<file path="src/rtl/alu_exec.sv">
// Execute-stage sequencer: registers operands onto an external combinational ALU,
// captures its result/flags, and adds a 32-cycle restoring unsigned divider.
`timescale 1ns/1ps

module alu_exec #(
  parameter logic [4:0] OP_DIVU = 5'd14,
  parameter logic [4:0] OP_REMU = 5'd15
) (
  input  logic        clk,
  input  logic        resetn,
  input  logic        in_valid,
  output logic        in_ready,
  input  logic [31:0] a_in,
  input  logic [31:0] b_in,
  input  logic [7:0]  op_in,
  output logic [31:0] alu_a,
  output logic [31:0] alu_b,
  output logic [7:0]  alu_op,
  input  logic [31:0] alu_c,
  input  logic        alu_zero,
  input  logic        alu_neg,
  output logic [31:0] result,
  output logic        flag_zero,
  output logic        flag_negative,
  output logic        out_valid,
  output logic        busy
);

  // state | meaning
  // IDLE  | ready for a new instruction
  // EXEC  | ALU settling on registered operands; capture at edge
  // DIV   | restoring divide, one quotient bit per cycle (count 0..31)
  // DONE  | out_valid pulse
  typedef enum logic [1:0] {IDLE, EXEC, DIV, DONE} state_t;

  state_t      state, state_nxt;
  logic [31:0] quo, rem;
  logic [4:0]  count;

  logic        is_div_in;
  logic [32:0] shifted;
  logic [33:0] trial;
  logic        borrow;
  logic [31:0] quo_nxt, rem_nxt, div_val;

  assign is_div_in = (op_in[4:0] == OP_DIVU) || (op_in[4:0] == OP_REMU);

  // Keep rem[31] in the shifted partial remainder so divisors above 2^31 stay exact.
  assign shifted = {rem, quo[31]};
  assign trial   = {1'b0, shifted} - {2'b00, alu_b};
  assign borrow  = trial[33];
  assign rem_nxt = borrow ? shifted[31:0] : trial[31:0];
  assign quo_nxt = {quo[30:0], ~borrow};
  assign div_val = (alu_op[4:0] == OP_REMU) ? rem_nxt : quo_nxt;

  assign in_ready  = (state == IDLE);
  assign busy      = (state != IDLE);
  assign out_valid = (state == DONE);

  always_comb begin
    state_nxt = state;
    case (state)
      IDLE: if (in_valid) state_nxt = is_div_in ? DIV : EXEC;
      EXEC: state_nxt = DONE;
      DIV:  if (count == 5'd31) state_nxt = DONE;
      DONE: state_nxt = IDLE;
      default: state_nxt = IDLE;
    endcase
  end

  always_ff @(posedge clk or negedge resetn) begin
    if (!resetn) begin
      state         <= IDLE;
      alu_a         <= '0;
      alu_b         <= '0;
      alu_op        <= '0;
      result        <= '0;
      flag_zero     <= 1'b0;
      flag_negative <= 1'b0;
      quo           <= '0;
      rem           <= '0;
      count         <= '0;
    end else begin
      state <= state_nxt;
      case (state)
        IDLE: begin
          if (in_valid) begin
            alu_a  <= a_in;
            alu_b  <= b_in;
            alu_op <= op_in;
            if (is_div_in) begin
              quo   <= a_in;
              rem   <= '0;
              count <= '0;
            end
          end
        end
        EXEC: begin
          result        <= alu_c;
          flag_zero     <= alu_zero;
          flag_negative <= alu_neg;
        end
        DIV: begin
          quo   <= quo_nxt;
          rem   <= rem_nxt;
          count <= count + 5'd1;
          if (count == 5'd31) begin
            result        <= div_val;
            flag_zero     <= (div_val == 32'd0);
            flag_negative <= div_val[31];
          end
        end
        default: ;
      endcase
    end
  end

endmodule

</file>
<file path="config.mk">
export PLATFORM = asap7
export DESIGN_NAME = alu_exec
export DESIGN_NICKNAME = d
export VERILOG_FILES = /design/src/rtl/alu_exec.sv
export SDC_FILE = /design/constraint.sdc
export NUM_CORES = 1
export LEC_CHECK = 0
export BUFFER_PORTS_ARGS = -buffer_cell BUFx4_ASAP7_75t_R
export CORE_ASPECT_RATIO = 1.2
export CORE_MARGIN = 1
export CORE_UTILIZATION = 53
export CORNER = TC
export DETAILED_ROUTE_END_ITERATION = 12
export PLACE_DENSITY = 0.8
export SETUP_SLACK_MARGIN = 10.0
export SYNTH_ARGS = -nofsm -noshare
export SYNTH_HDL_FRONTEND = slang
export SYNTH_SLANG_ARGS = --single-unit
</file>
<file path="constraint.sdc">
# times in ps, capacitances in fF
create_clock -name clk -period 550 [get_ports clk]
set_input_delay 27.5 -clock clk [delete_from_list [all_inputs] [get_ports clk]]
set_output_delay 27.5 -clock clk [all_outputs]
set_load 3 [all_outputs]
</file>
==> metrics.md <==
| Metric | Value |
|---|---|
| Status | `finished, violations left` |
| Failing checks | `negative setup slack` |
| RSZ-0062 raised after global routing | `true` |
| Synth Register Bits | `177` |
| Clock-pin slew on the worst setup and hold paths | `18 ps` |
| Via count | `15,300` |
| Crit-path max FO | `6` |
| Crit end category | `flip-flop` |
| Max-cap violation count | `0` |
| # IOs | `218` |
| Slowest-stage cell, CP | `DFFASRHQNx1` |
| First-pass GRT wire length | `7480 µm` |
| Family with the most delay on the worst path | `simple AND/OR/NAND/NOR gates` |
| Sw Ratio | `~43%` |
| Reg power frac | `between 20% and 30%` |
| HP Class | `in -> reg` |
| Logic pwr share | `about 71%` |
| Worst Path Buf+Inv | `2` |
| Crit path largest cell delay | `between 60 and 70 ps` |
| Htree depth | `4` |
| FF-to-FF Start | `rem[11]` |
| Mapped Cells | `around 1,300` |
| Ys Warns | `1` |
| Initial DRT Pass Iterations | `5` |
| Hold path startpoint | `alu_c[9]` |
| Setup WS pre-CTS | `-3.32 ps` |
| Count of final max-slew check failures | `0` |
| Fillers | `1,627` |
| Die area | `slightly above 400 µm²` |
| Net Switching | `roughly 1.7 mW` |
| Placed Cells | `1,834` |
| Ys flop type | `DFFASRHQNx1` |
| Buffers on Ports | `around 220` |
| Post-synth ARST share | `100%` |
| WS Path Type | `reg -> reg` |
| Worst-case vdd ir drop | `approximately 8600 µV` |
| Vias per inst | `slightly above 7` |
| Total clock sinks | `~180` |
| Final wirelength | `slightly below 5000 µm` |
| Pleak | `173 nW` |
| Initial core utilization | `53.5%` |
| P per Cell Area | `approximately 17,000 nW/µm²` |
| Final core occ | `72.1%` |
| GRT overflow | `0` |
| Ant. Diodes | `0` |
| DPL Wire Length | `~3600 µm` |
| Crit path time final | `around 550 ps` |
| Fin cells | `around 2,100` |
| CP Cell Sequence | `INVx1 > OA211x2 > OR2x2 > OA211x2 > AO21x1 > OR4x2 > BUFx6f > AO31x2 > OA211x2 > AO211x2 > OR4x1 > OR5x1 > OR5x1 > NAND2x1` |
| Total GRT Usage | `roughly 15%` |
| Largest net degree at the start of global routing | `108` |
| Critical Path Start | `rem[11]` |
| Commonest non-fill, non-tap cells in the layout | `240 x BUFx2, 217 x BUFx4, 181 x AO21x1, 177 x DFFASRHQNx1, 177 x TIEHIx1` |
| Share of cells above drive strength 1 | `45.0%` |
| Vias in the first global route | `around 14,000` |
| Post-synth top area share | `about 38%` |
| Clock tree from TritonCTS | `done` |
| Most frequent CP cell | `OA211x2` |
| Startpoint types | `flip-flop` |
| Commonest non-fill, non-tap cell in the layout | `BUFx2` |
| Area contributors post-synth | `DFFASRHQNx1 38%, AO21x1 9.1%, XNOR2x2 6.3%` |
| Worst-Margin Slew | `roughly 310 ps` |
| Total power | `slightly above 4 mW` |
| Fin crit share | `101%` |
| Area leader, netlist | `DFFASRHQNx1` |
| Skew-Pair Late Insertion Delay | `just under 90 ps` |
| Die span in x | `roughly 19 µm` |
| Critical Path AT | `approximately 620 ps` |
| Relative slew slack | `under 10%` |
| Clock Power Share | `under 10%` |
| Root buffer cell | `BUFx4` |
| Cts bufs inserted | `17` |
| Placer Congestion | `roughly 0.62` |
| Final setup skew | `5.75 ps` |
| Mapped cell area | `174 µm²` |
| Internal power | `roughly 2.3 mW` |
| Avg Cell Area, Syn | `0.135 µm²` |
| Core area | `between 300 and 400 µm²` |
| Final net count | `approximately 2,100` |
| Final setup fails | `1` |
| Sequential-to-total area share from yosys stat | `38.5%` |
| Hold Vio Cnt, Final | `0` |
| FP Rows | `between 70 and 80` |
| Worst Path Required | `around 600 ps` |
| DRC Markers | `0` |
| WL/cell | `around 2.3 µm` |
| Synth unique cells | `slightly above 40` |
| Achievable clock frequency | `1810 MHz` |
| ANT nets after route | `0` |
| DR iter-0 viols | `roughly 420` |
| Deepest clock path buffer count | `2` |
| Die Y | `~22 µm` |
| Worst Slack Setup Final | `-2.94 ps` |
| Syn-to-layout area delta | `34.7%` |
## sequential cells by signal, indices dropped and copies added, names as in the netlist
register       flops
flag_negative      1
alu_a             32
rem               32
alu_b             32
count              5
result            32
state              2
flag_zero          1
alu_op             8
quo               32
## path summary, 6_finish.rpt
check	slack [ps]	cells after the start	endpoint
max	-3	14	flag_zero
min	4	5	result[9]
max reg2reg	-3	14	flag_zero
min reg2reg	58	1	result[9]
max in group asynchronous	426	5	quo[14]
min in group asynchronous	15	5	alu_b[18]
## kinds of logic (layout without fill, tap and decap cells)
| kind of cell | count (synthesis) | after routing | synth area share (%) |
|---|---|---|---|
| AOI/OAI and AO/OA | 445 | 445 | 28.2 |
| xor gates and xnor gates | 78 | 78 | 7.24 |
| adders and majority gates | 5 | 5 | 0.418 |
| buffers and inverters | 232 | 737 | 7.37 |
| DFF | 177 | 177 | 38.5 |
| other | 1 | 177 | 0.0251 |
| and+or+nand+nor | 353 | 353 | 18.3 |
## worst register-to-register path, stage by stage (launching register included)
cell and delay (ps):
DFFASRHQNx1 69, INVx1 30, OA211x2 44, OR2x2 27, OA211x2 34, AO21x1 24
OR4x2 56, BUFx6f 28, AO31x2 19, OA211x2 36, AO211x2 24, OR4x1 41
OR5x1 40, OR5x1 48, NAND2x1 13
## cells in the mapped netlist (8+ instances only)
cell         instances
AND2x2              76
AND3x1              29
AND4x1              17
AO21x1             181
AO221x1             10
AO22x1              11
AO32x1              38
AOI21x1             48
BUFx2               74
DFFASRHQNx1        177
INVx1              149
NAND2x1             71
NOR2x1              97
OA211x2             77
OA21x2              31
OAI21x1             18
OR2x2               16
OR3x1               23
OR4x1               12
XNOR2x1              8
XNOR2x2             69
## stage by stage
| stage | hold slack [ps] | setup TNS, ps | instance area, µm² |
|---|---|---|---|
| floorplan | 6.34 | 0 | 182 |
| global placement | 51.1 | 0 | 210 |
| detailed placement | 51.5 | -3.32 | 210 |
| CTS | 0.118 | 0 | 233 |
| global route | 0.551 | -8.44 | 235 |
| finish | 3.57 | -2.94 | 235 |
## final cells by class
class | instances | area, µm² | share of cell area [%]
clock buffers | 23 | 4.40 | 1.87
repair buffers | 556 | 49.0 | 20.9
tie cells | 177 | 7.74 | 3.30
well taps | 146 | 4.26 | 1.81
inverters | 150 | 6.60 | 2.81
clock inverters | 8 | 1.22 | 0.522
flip-flops and latches | 177 | 67.1 | 28.6
multi-input cells | 881 | 94.5 | 40.2
## what timing repair did
action                                  in CTS  in global routing
cloned                                       1                  0
hold buffers                               222                 18
pin swaps                                    5                  8
setup buffers                                8                  4
endpoints found under the hold margin      200                 19
endpoints found under the setup margin       1                  1
## power groups by stage
stage | Combinational (mW) | Clock (mW) | Sequential (mW)
after floorplan | 2.10 | 0 | 0.839
after global placement | 2.68 | 0 | 0.863
after detailed placement | 2.70 | 0 | 0.867
after CTS | 2.83 | 0.325 | 0.858
after global routing | 2.97 | 0.337 | 0.871
final | 2.88 | 0.324 | 0.861
## layer usage
layer / share of wire (%) / vias to the layer above / wire length (µm) / global-route usage [%]
M4: 12 / 200 / 597 / 3.84
M3: 54 / 1259 / 2660 / 32.6
M1: - / 5600 / - / -
M5: 4.4 / 2 / 217 / 4.55
M6: 0 / 0 / 0 / 0
M7: 0 / - / 0 / 0
M2: 29 / 8288 / 1450 / 29.7
Note: power is estimated with default switching activity, not from simulation.
